$ cat config.mk
export PLATFORM = ihp-sg13g2
export DESIGN_NAME = uart_cmd_ctrl_flat
export DESIGN_NICKNAME = d
export VERILOG_FILES = /design/src/rtl/uart_cmd_ctrl_if.sv /design/src/rtl/uart_cmd_ctrl.sv /design/src/flat_wrapper.sv
export SDC_FILE = /design/constraint.sdc
export NUM_CORES = 1
export LEC_CHECK = 0
export ABC_AREA = 1
export BUFFER_PORTS_ARGS = -buffer_cell sg13g2_buf_2
export CAP_MARGIN = 20
export CORE_ASPECT_RATIO = 1.2
export CORE_MARGIN = 20
export CORE_UTILIZATION = 50
export DETAILED_ROUTE_END_ITERATION = 8
export PLACE_DENSITY = 0.75
export SETUP_SLACK_MARGIN = 0.3
export SLEW_MARGIN = 20
export SYNTH_ARGS = -nofsm -noshare
export SYNTH_HDL_FRONTEND = slang
export SYNTH_SLANG_ARGS = --single-unit
$ cat constraint.sdc
create_clock -name clk -period 1.15 [get_ports clk]
set_input_delay 0.0575 -clock clk [delete_from_list [all_inputs] [get_ports clk]]
set_output_delay 0.0575 -clock clk [all_outputs]
set_load 0.01 [all_outputs]
$ cat src/rtl/uart_cmd_ctrl_if.sv
// Signal bundle between the UART command controller and the board: serial line in,
// controlled outputs and receive/error status out.
interface uart_cmd_ctrl_if #(
  parameter int unsigned NUM_OUT = 4
);
  logic               serial_rx;
  logic [NUM_OUT-1:0] out;
  logic [7:0]         rx_byte;
  logic               rx_valid;
  logic               frame_err;
  logic               parity_err;
  logic               cmd_err;
  logic               busy;

  modport master (
    input  serial_rx,
    output out, rx_byte, rx_valid, frame_err, parity_err, cmd_err, busy
  );

  modport slave (
    output serial_rx,
    input  out, rx_byte, rx_valid, frame_err, parity_err, cmd_err, busy
  );
endinterface

$ cat src/rtl/uart_cmd_ctrl.sv
// UART receiver plus opcode/channel decoder driving NUM_OUT set/clear/toggle outputs.
// Define UART_CMD_PARITY_EN for start + 8 data + even parity + stop framing.
module uart_cmd_ctrl #(
  parameter int unsigned        CLK_FREQ_HZ = 33330000,
  parameter int unsigned        BAUD_RATE   = 115200,
  parameter int unsigned        NUM_OUT     = 4,
  parameter logic [NUM_OUT-1:0] OUT_RESET   = '0
) (
  input logic             clk,
  input logic             rst,
  uart_cmd_ctrl_if.master bus
);

  localparam int unsigned      CPB      = CLK_FREQ_HZ / BAUD_RATE;
  localparam int unsigned      HALF     = CPB / 2;
  localparam int unsigned      CNT_W    = $clog2(CPB) + 1;
  localparam logic [CNT_W-1:0] CNT_HALF = CNT_W'(HALF - 1);
  localparam logic [CNT_W-1:0] CNT_FULL = CNT_W'(CPB - 1);

  typedef enum logic [2:0] {
    S_IDLE,
    S_START,
    S_DATA,
`ifdef UART_CMD_PARITY_EN
    S_PARITY,
`endif
    S_STOP,
    S_BREAK
  } state_t;

  state_t             state_q, state_n;
  logic               rx_meta, rx_sync;
  logic [CNT_W-1:0]   cnt_q;
  logic               cnt_clr;
  logic [2:0]         bit_q, bit_n;
  logic [7:0]         shift_q, shift_n;
  logic               valid_n, ferr_n;
  logic [7:0]         rx_byte_q;
  logic               rx_valid_q, frame_err_q, busy_q;
  logic [NUM_OUT-1:0] out_q, out_n;
  logic               cmd_err_q, cmd_err_n;
`ifdef UART_CMD_PARITY_EN
  logic               par_bad_q, par_bad_n;
  logic               perr_n, parity_err_q;
`endif

  // Two-flop synchroniser; idle-high reset avoids a false start edge
  always_ff @(posedge clk or posedge rst) begin
    if (rst) begin
      rx_meta <= 1'b1;
      rx_sync <= 1'b1;
    end else begin
      rx_meta <= bus.serial_rx;
      rx_sync <= rx_meta;
    end
  end

  always_ff @(posedge clk or posedge rst) begin
    if (rst) begin
      state_q <= S_IDLE;
      cnt_q   <= '0;
      bit_q   <= '0;
      shift_q <= '0;
`ifdef UART_CMD_PARITY_EN
      par_bad_q <= 1'b0;
`endif
    end else begin
      state_q <= state_n;
      cnt_q   <= cnt_clr ? '0 : cnt_q + CNT_W'(1);
      bit_q   <= bit_n;
      shift_q <= shift_n;
`ifdef UART_CMD_PARITY_EN
      par_bad_q <= par_bad_n;
`endif
    end
  end

  // Receive FSM: mid-bit sampling referenced to the synchronised start edge
  always_comb begin
    state_n = state_q;
    bit_n   = bit_q;
    shift_n = shift_q;
    valid_n = 1'b0;
    ferr_n  = 1'b0;
`ifdef UART_CMD_PARITY_EN
    par_bad_n = par_bad_q;
    perr_n    = 1'b0;
`endif
    case (state_q)
      S_IDLE: begin
        if (!rx_sync) state_n = S_START;
      end
      S_START: begin
        bit_n = '0;
        if (cnt_q == CNT_HALF) state_n = rx_sync ? S_IDLE : S_DATA;
      end
      S_DATA: begin
        if (cnt_q == CNT_FULL) begin
          shift_n = {rx_sync, shift_q[7:1]};
          bit_n   = bit_q + 3'd1;
          if (bit_q == 3'd7) begin
`ifdef UART_CMD_PARITY_EN
            state_n = S_PARITY;
`else
            state_n = S_STOP;
`endif
          end
        end
      end
`ifdef UART_CMD_PARITY_EN
      S_PARITY: begin
        if (cnt_q == CNT_FULL) begin
          par_bad_n = rx_sync ^ (^shift_q);
          state_n   = S_STOP;
        end
      end
`endif
      S_STOP: begin
        if (cnt_q == CNT_FULL) begin
          if (rx_sync) begin
            state_n = S_IDLE;
`ifdef UART_CMD_PARITY_EN
            if (par_bad_q) perr_n = 1'b1;
            else           valid_n = 1'b1;
`else
            valid_n = 1'b1;
`endif
          end else begin
            ferr_n  = 1'b1;
            state_n = S_BREAK;
          end
        end
      end
      S_BREAK: begin
        if (rx_sync) state_n = S_IDLE;
      end
      default: state_n = S_IDLE;
    endcase
  end

  // Bit timer restarts on every state change and after each data sample
  assign cnt_clr = (state_n != state_q) || ((state_q == S_DATA) && (cnt_q == CNT_FULL));

  always_ff @(posedge clk or posedge rst) begin
    if (rst) begin
      rx_byte_q   <= '0;
      rx_valid_q  <= 1'b0;
      frame_err_q <= 1'b0;
      busy_q      <= 1'b0;
`ifdef UART_CMD_PARITY_EN
      parity_err_q <= 1'b0;
`endif
    end else begin
      if (valid_n) rx_byte_q <= shift_q;
      rx_valid_q  <= valid_n;
      frame_err_q <= ferr_n;
      busy_q      <= (state_n != S_IDLE);
`ifdef UART_CMD_PARITY_EN
      parity_err_q <= perr_n;
`endif
    end
  end

  // Command decode: opcode in [7:6], channel index in [5:0]
  always_comb begin
    out_n     = out_q;
    cmd_err_n = 1'b0;
    if (rx_valid_q) begin
      cmd_err_n = ({26'd0, rx_byte_q[5:0]} >= NUM_OUT);
      for (int unsigned i = 0; i < NUM_OUT; i++) begin
        if (rx_byte_q[5:0] == 6'(i)) begin
          case (rx_byte_q[7:6])
            2'b01:   out_n[i] = 1'b1;
            2'b10:   out_n[i] = 1'b0;
            2'b11:   out_n[i] = ~out_q[i];
            default: out_n[i] = out_q[i];
          endcase
        end
      end
    end
  end

  always_ff @(posedge clk or posedge rst) begin
    if (rst) begin
      out_q     <= OUT_RESET;
      cmd_err_q <= 1'b0;
    end else begin
      out_q     <= out_n;
      cmd_err_q <= cmd_err_n;
    end
  end

  assign bus.out       = out_q;
  assign bus.rx_byte   = rx_byte_q;
  assign bus.rx_valid  = rx_valid_q;
  assign bus.frame_err = frame_err_q;
  assign bus.cmd_err   = cmd_err_q;
  assign bus.busy      = busy_q;
`ifdef UART_CMD_PARITY_EN
  assign bus.parity_err = parity_err_q;
`else
  assign bus.parity_err = 1'b0;
`endif

endmodule

$ cat src/flat_wrapper.sv
// flat-port wrapper written by rule: the top's interface ports become plain ports
module uart_cmd_ctrl_flat 
#(
  parameter int unsigned        CLK_FREQ_HZ = 33330000,
  parameter int unsigned        BAUD_RATE   = 115200,
  parameter int unsigned        NUM_OUT     = 4,
  parameter logic [NUM_OUT-1:0] OUT_RESET   = '0
)
  (clk, rst, bus_serial_rx, bus_out, bus_rx_byte, bus_rx_valid, bus_frame_err, bus_parity_err, bus_cmd_err, bus_busy);
  uart_cmd_ctrl_if #(.NUM_OUT(NUM_OUT)) bus_i ();
  input logic clk;
  input logic rst;
  input wire logic [$bits(bus_i.serial_rx)-1:0] bus_serial_rx;
  output wire logic [$bits(bus_i.out)-1:0] bus_out;
  output wire logic [$bits(bus_i.rx_byte)-1:0] bus_rx_byte;
  output wire logic [$bits(bus_i.rx_valid)-1:0] bus_rx_valid;
  output wire logic [$bits(bus_i.frame_err)-1:0] bus_frame_err;
  output wire logic [$bits(bus_i.parity_err)-1:0] bus_parity_err;
  output wire logic [$bits(bus_i.cmd_err)-1:0] bus_cmd_err;
  output wire logic [$bits(bus_i.busy)-1:0] bus_busy;
  assign bus_i.serial_rx = bus_serial_rx;
  assign bus_out = bus_i.out;
  assign bus_rx_byte = bus_i.rx_byte;
  assign bus_rx_valid = bus_i.rx_valid;
  assign bus_frame_err = bus_i.frame_err;
  assign bus_parity_err = bus_i.parity_err;
  assign bus_cmd_err = bus_i.cmd_err;
  assign bus_busy = bus_i.busy;
  uart_cmd_ctrl #(.CLK_FREQ_HZ(CLK_FREQ_HZ), .BAUD_RATE(BAUD_RATE), .NUM_OUT(NUM_OUT), .OUT_RESET(OUT_RESET)) u_core (.clk(clk), .rst(rst), .bus(bus_i));
endmodule
# == Word-level counts from Yosys, hierarchy flattened ==
# Cells that the tools add are included.
# classes
addsub,2
magnitude_cmp,1
n_eq_ne,15
mux,23
bitwise_logic,4
n_reduce_logical,13
# op_table
op,count
$mux W3,8
$pmux W3 S5,1
$eq A6 B2 Y1 const B,2
$pmux W1 S3,4
$reduce_and A3 Y1,4
$add A10 B1 Y10 const B,1
$eq A10 B8 Y1 const B,1
$eq A10 B9 Y1 const B,1
$mux W10,1
$mux W1,7
$eq A3 B2 Y1 const B,2
$eq A3 B3 Y1 const B,2
$eq A6 B1 Y1 const B,1
$ge A6 B3 Y1 const B,1
$logic_not A6 Y1,1
$pmux W3 S2,1
$reduce_bool A3 Y1,2
$eq A2 B2 Y1 const B,2
$not A1 Y1,4
$reduce_and A2 Y1,2
$add A3 B1 Y3 const B,1
$eq A3 B1 Y1 const B,1
$logic_not A3 Y1,1
$ne A3 B3 Y1,1
other kinds (6),6
# word_totals
register_bits,42
out_inout_bits,17
word_cells,73

# == Longest topological paths before layout ==
# Gate-level depths: netlist of the first run.
# depth
word_depth,7
ltp_mapped,11

# == Worst setup path after synthesis of the first run ==
# Ideal clock, no wire load.
# synth_timing
path_kind,reg-to-reg
from,reg u_core.cnt_q[0]
to,reg u_core.cnt_q[9]
setup_time_ns,0.125
arrival_ns,0.969
required_time_ns,1.025
setup_slack_ns,0.056
path_stages_with_launch,8
path_buffers,0
synth_period_minus_slack_ns,1.094
cell_sequence,dfrbpq_1 -> nand2_2 -> nor3_2 -> nand3_1 -> nor3_2 -> nand3_1 -> nand2_1 -> nor2b_1
# synth_between
elab_chain_cells,6
# synth_rtl
element,line,source
"start, declared",uart_cmd_ctrl.sv:33,logic [CNT_W-1:0] cnt_q;
"start signal, assigned",uart_cmd_ctrl.sv:69,cnt_q <= cnt_clr ? '0 : cnt_q + CNT_W'(1);
$eq A10 B9 Y1 or $eq A10 B8 Y1 (tied branches),-,
"$mux W3, on equally long branches","uart_cmd_ctrl.sv:119, uart_cmd_ctrl.sv:95, uart_cmd_ctrl.sv:98",
$pmux W3 S5,uart_cmd_ctrl.sv:89,case (state_q)
$ne A3 B3 Y1,uart_cmd_ctrl.sv:142,assign cnt_clr = (state_n != state_q) || ((state_q == S_DATA) && (cnt_q == CNT_FULL));
$logic_or A1 B1 Y1,uart_cmd_ctrl.sv:142,
$mux W10 (*),uart_cmd_ctrl.sv:69,
# Every way passes the cells marked *; elsewhere a longest branch is shown, timed or not.
# A chain may end at the register's enable or synchronous reset.

# == Worst setup path in the final report of the first run ==
# layout_timing
from,reg u_core.cnt_q[0]
to,reg u_core.cnt_q[1]
# The elaborated chain is that of the path after synthesis.

==> impl_results.md, run 1 <==
- DIE AREA: 15300 um^2
- RSZ-0062 raised after global routing: true
- R2R depth: 10
- TNS Setup: -1.06 ns
- First-pass GRT wire length: 9980 um
- Final wirelength: 6700 um
- Failing checks: setup timing
- TritonCTS Buffers: 9
- Fin crit share: 109%
- Ant diodes: 0
- Required time of the critical path: 1.25 ns
- # rows: 23
- Seq cells post-synth: 42
- Hold/Removal Path Class: in2async
- Ratio of cells with drive above 1 in the final layout: 32.4%
- Via density: 5.67
- Die Ht: 132 um
- Sequential fraction of the synthesis area: 58.9%
- Most common cell after layout, fill and taps aside: buf_1
- R2r endpoint: u_core.cnt_q[1]
- Maxcap violations: 0
- Kind of critical path: reg2reg
- Crit path capture: u_core.cnt_q[1]
- Starting Density: 52.9%
- Worst R2R Start: u_core.cnt_q[0]
- CP max stage cell: dfrbpq_2
- Slew Viols, Final: 0
- Post-synth net total: 214
- Pin count of the biggest net entering global routing: 9
- Antenna violations before repair: 0
- Antenna viol nets, final: 0
- CP dominant cell by count: nor2_2
- Crit-path cells: nor2_2 -> nand2_2 -> nor2b_2 -> nand3_1 -> nor2_2 -> nor3_2 -> nor2_2 -> nand2_2 -> buf_4 -> nor2b_1
- Pleak: 159 nW
- Root buf cell: buf_4
- Vias after detailed routing: 1768
- Syn_area_per_cell: 16.5 um^2
- Hold Slack: 0.0853 ns
- Core Util, Final: 70.5%
- Synth Warn #: 1
- Post-route DRC: 0
- Clock Path Buffers: 2
- Final setup violation count: 19
- Slowest cell delay on critical path: 0.21 ns
- GPL Wtd Cong: 0.509
- Max-fanout violation count: 0
- Area delta synth->final: 33.2%
- Pre-CTS worst setup slack: -0.0453 ns
- IO Pins: 20
- Critical Path Sink Type: flop
- Post-DP HPWL: 4000 um
- Vias in the first global route: 1680
- I/O Buffers: 18
- Yosys cell types: 22
- Crit Path Max Fanout: 4
- Fmax: 0.799 GHz
- Die outline width: 116 um
- Clock sink count: 42
- Synth area leader: dfrbpq_1
- Worst-margin pin slew: 0.233 ns
- CP startpoint kind: flop
- Total global-route track usage: 5.85%
- Top post-synthesis cells by area: dfrbpq_1, nand2_1, o21ai_1
- Post-route worst setup slack: -0.101 ns
- Core area: 6590 um^2
- Avg WL per Cell: 21.5 um
- Drt pass-1 iters: 4
- Post-Place Cell Area: 3880 um^2
- Syn Inst Count: 211
- CP arrival: 1.36 ns
- H-Tree Depth: 3
- Worst Setup SP: u_core.cnt_q[0]
- Worst-skew pair later-pin latency: 0.23 ns
- Most frequent cells in the layout: buf_1, dfrbpq_1, inv_1
- Peak supply drop: 7.61 mV
- First DRT Iteration DRCs: 173
- Worst Skew: 0.00565 ns
- Final hold viol count: 0
- Final Cell Area: 4650 um^2
- Top-area cell type share of the netlist area: 58.9%
- Min Tclk post-route: 1.25 ns
- TritonCTS clock tree: done
- Outcome: finished, violations left
- Layout Nets: 310
- Well Taps: 0
- Mapped cell area: 3490 um^2
- Total gr overflow: 0
- Clock slew at reported path FFs: 0.04 ns
- R2R Setup Slk: -0.10 ns
- Cell Pwr Density: 668 nW/um^2
- Slew margin rel.: 90.7%
[per-stage QoR]
step	instances	total power, mW
final	312	3.11
after global routing	312	3.21
after CTS	303	3.08
after detailed placement	254	2.37
after global placement	254	2.36
after floorplan	211	2.30
[critical path: cells and delay by family, from the launching register on]
| kind | cells | cell delay, ns |
|---|---|---|
| flip-flops | 1 | 0.21 |
| AND/OR/NAND/NOR | 9 | 0.82 |
| buffers and inverters | 1 | 0.10 |
[cell families (layout without fill, tap and decap cells)]
family                 after synthesis  after routing  share of synthesized area [%]
AND/OR/NAND/NOR                     99             99                           24.0
flip-flops                          42             42                           58.9
buffers and inverters               33            134                           5.56
AO/OA/AOI/OAI                       27             27                           7.02
multiplexers                         5              5                           2.60
XOR/XNOR                             4              4                           1.66
other                                1              1                          0.208
[how the worst min path moves through the flow]
stage | end | slack (ns) | depth (start not counted)
final | u_core.cnt_q[3] | 0.09 | 2
after global routing | u_core.cnt_q[3] | 0.08 | 2
after CTS | u_core.cnt_q[3] | 0.08 | 2
after detailed placement | u_core.rx_meta | 0.17 | 2
after global placement | u_core.rx_meta | 0.17 | 2
after floorplan | u_core.rx_meta | 0.11 | 1
[power breakdown]
| group | internal [mW] | switching [mW] |
|---|---|---|
| Sequential | 2.08 | 0.0430 |
| Clock | 0.312 | 0.322 |
| Combinational | 0.169 | 0.182 |
| Total | 2.56 | 0.547 |
[layout make-up]
type,instances,area [um^2]
Fill cell,278,1940
Clock buffer,10,138
Multi-Input combinational cell,135,1380
Timing Repair Buffer,89,842
Sequential cell,42,2080
Clock inverter,6,32.7
Tie cell,1,7.26
Inverter,29,171
[sequential cells by signal, summed over array words and instances, names as in the netlist]
register / flops
u_core.rx_meta: 1
u_core.bus.cmd_err: 1
u_core.bus.out: 4
u_core.bit_q: 3
u_core.bus.rx_byte: 8
u_core.bus.busy: 1
u_core.rx_sync: 1
u_core.cnt_q: 10
u_core.state_q: 3
u_core.bus.frame_err: 1
u_core.bus.rx_valid: 1
u_core.shift_q: 8
[per-layer routing]
metal	share of wire, %	routed length (um)	up-vias	GRT usage, %
Metal1	-	-	901	-
Metal5	0	0	-	0
Metal4	8.2	552	0	0.373
Metal2	56	3760	778	16.6
Metal3	36	2390	89	7.66
[repair_timing]
item                                    CTS  global route
endpoints found under the setup margin   38            39
hold buffers                              1             0
pin swaps                                18            12
hold endpoints to repair                  1             0
setup buffers                            32             9
resized for setup                        46            18
[cells in the mapped netlist]
master     n
nor3_2     2
nand2b_1   1
nor2_2     1
mux2_1     5
or3_1      1
buf_4      1
nor3_1     7
tielo      1
nand3b_1   1
nor2_1    16
o21ai_1   22
dfrbpq_1  42
nor2b_1   18
inv_1     29
buf_1      3
nand2_1   32
and2_1     2
nand2_2    2
a21oi_1    5
nand3_1   16
xnor2_1    2
xor2_1     2
(Power assumes the default switching activity.)
==> run 2, diff against run 1 <==
BUFFER_PORTS_ARGS = -buffer_cell sg13g2_buf_1   (was -buffer_cell sg13g2_buf_2)
CELL_PAD_IN_SITES_DETAIL_PLACEMENT = 0   (was unset)
CELL_PAD_IN_SITES_GLOBAL_PLACEMENT = 1   (was unset)
CORE_UTILIZATION = 42   (was 50)
PLACE_DENSITY = 0.78   (was 0.75)
SETUP_SLACK_MARGIN = 0.5   (was 0.3)
==> impl_results.md, run 2 (synthesized netlist as in run 1, its figures left out) <==
- Outcome: finished, violations left (unchanged)
- Failing checks: setup timing (unchanged)
- Fmax: 0.862 GHz (was 0.799 GHz)
- Area of the multi-input gates: 1370 um^2 (was 1380 um^2)
- Via density: 5.23 (was 5.67)
- First-pass GRT wire length: 9270 um (was 9980 um)
- Core Util, Final: 60.3% (was 70.5%)
- Slew margin rel.: 91.8% (was 90.7%)
- CP startpoint kind: flop (unchanged)
- Clock slew at reported path FFs: 0.04 ns (about the same)
- TritonCTS Buffers: 9 (unchanged)
- Most common cell after layout, fill and taps aside: buf_1 (unchanged)
- Worst Skew: 0.00828 ns (was 0.00565 ns)
- Pleak: 224 nW (was 159 nW)
- TNS Setup: -0.0477 ns (was -1.06 ns)
- Worst-skew pair later-pin latency: 0.23 ns (about the same)
- Layout Nets: 309 (was 310)
- Antenna viol nets, final: 0 (unchanged)
- RSZ-0062 raised after global routing: true (unchanged)
- Avg WL per Cell: 20.0 um (was 21.5 um)
- Hold Slack: 0.0926 ns (was 0.0853 ns)
- Pwr Total: 3.07 mW (was 3.11 mW)
- H-Tree Depth: 3 (unchanged)
- Die Ht: 140 um (was 132 um)
- Max reg flops: 10 (unchanged)
- Post-Place Cell Area: 3880 um^2 (about the same)
- Slew Viols, Final: 0 (unchanged)
- Clock Path Buffers: 2 (unchanged)
- Worst-margin pin slew: 0.206 ns (was 0.233 ns)
- Total global-route track usage: 4.83% (was 5.85%)
- Most frequent cells in the layout: buf_1, inv_1, nand2_1, dfrbpq_1, o21ai_1 (was buf_1, dfrbpq_1, inv_1)
- DR WL Metal3: 2310 um (was 2390 um)
- Final setup violation count: 10 (was 19)
- Worst Setup SP: u_core.cnt_q[2] (was u_core.cnt_q[0])
- Top Metal Used: Metal4 (unchanged)
- Die outline width: 123 um (was 116 um)
- Wl on Metal2: 3730 um (was 3760 um)
- Crit Path Max Fanout: 4 (unchanged)
- Starting Density: 44.5% (was 52.9%)
- Well Taps: 0 (unchanged)
- Vias in the first global route: 1547 (was 1680)
- Ant diodes: 0 (unchanged)
- First DRT Iteration DRCs: 61 (was 173)
- GPL Wtd Cong: 0.515 (was 0.509)
- Drt pass-1 iters: 4 (unchanged)
- Min Tclk post-route: 1.16 ns (was 1.25 ns)
- Max-fanout violation count: 0 (unchanged)
- DR WL Metal4: 175 um (was 552 um)
- Post-route DRC: 0 (unchanged)
- Kind of critical path: reg2reg (unchanged)
- Hold/Removal Path Class: in2async (unchanged)
- Peak supply drop: 5.43 mV (was 7.61 mV)
- Total gr overflow: 0 (unchanged)
- IO Pins: 20 (unchanged)
- Root buf cell: buf_4 (unchanged)
- Ratio of cells with drive above 1 in the final layout: 31.8% (was 32.4%)
- Post-route worst setup slack: -0.00995 ns (was -0.101 ns)
- Final Cell Area: 4730 um^2 (was 4650 um^2)
- Register area: 2090 um^2 (was 2080 um^2)
- Area delta synth->final: 35.4% (was 33.2%)
- Pin count of the biggest net entering global routing: 9 (unchanged)
- I/O Buffers: 18 (unchanged)
- Final hold viol count: 0 (unchanged)
- Maxcap violations: 0 (unchanged)
- Critical Path Sink Type: flop (unchanged)
- DIE AREA: 17200 um^2 (was 15300 um^2)
- TritonCTS clock tree: done (unchanged)
- Antenna violations before repair: 0 (unchanged)
- # rows: 25 (was 23)
- Fin crit share: 101% (was 109%)
- Fill count: 419 (was 278)
- Final wirelength: 6210 um (was 6700 um)
- CP arrival: 1.27 ns (was 1.36 ns)
- Vias after detailed routing: 1628 (was 1768)
- Cell Pwr Density: 649 nW/um^2 (was 668 nW/um^2)
- Required time of the critical path: 1.26 ns (was 1.25 ns)
- Worst R2R Start: u_core.cnt_q[2] (was u_core.cnt_q[0])
- Core area: 7850 um^2 (was 6590 um^2)
- Post-DP HPWL: 3950 um (was 4000 um)
- Reg with most FFs: u_core.cnt_q (unchanged)
- Clock sink count: 42 (unchanged)
-- run 2: final cells by class --
cell class                      count  share of cell area, %
Sequential cell                    42                   44.2
Multi-Input combinational cell    135                   29.0
Timing Repair Buffer               88                   19.1
Inverter                           29                   3.84
Clock buffer                       10                   2.92
Clock inverter                      6                  0.691
Tie cell                            1                  0.153
-- run 2: what timing repair did --
item,in CTS,in global routing
hold buffers,1,0
endpoints found under the setup margin,41,47
setup buffers,25,16
endpoints found under the hold margin,1,0
pin swaps,26,15
resized for setup,41,39
-- run 2: final timing paths --
check | to | slack [ns] | depth (start not counted)
max in group asynchronous | u_core.bus.cmd_err | 0.71 | 4
min in group clk | u_core.rx_sync | 0.20 | 0
setup reg to reg | u_core.cnt_q[9] | -0.01 | 7
hold / removal | u_core.cnt_q[9] | 0.09 | 2
hold reg to reg | u_core.rx_sync | 0.20 | 0
setup / recovery | u_core.cnt_q[9] | -0.01 | 7
-- run 2: routing by layer --
layer / vias up / GRT usage, %
Metal5: - / 0
Metal4: 0 / 0
Metal3: 39 / 6.63
Metal2: 691 / 13.7
Metal1: 898 / -
-- run 2: critical path, stage by stage, from the launching register on --
cell and delay [ns]:
dfrbpq_2 0.22, inv_4 0.04, nor3_2 0.18, nand3_1 0.16, nor3_2 0.17, nand3_1 0.12
nand2_1 0.06, nor2b_1 0.09
-- run 2: power by group --
part | switching [mW] | internal (mW) | total (mW)
combinational | 0.151 | 0.148 | 0.298
clock | 0.333 | 0.312 | 0.646
sequential | 0.0463 | 2.08 | 2.12
total | 0.530 | 2.54 | 3.07
-- run 2: stage by stage --
stage	setup slack [ns]	instances
2_1_floorplan	0.0613	211
4_1_cts	0.000691	295
6_report	-0.00995	311
3_3_place_gp	-0.0248	253
3_5_place_dp	-0.0433	253
5_1_grt	-0.0875	311
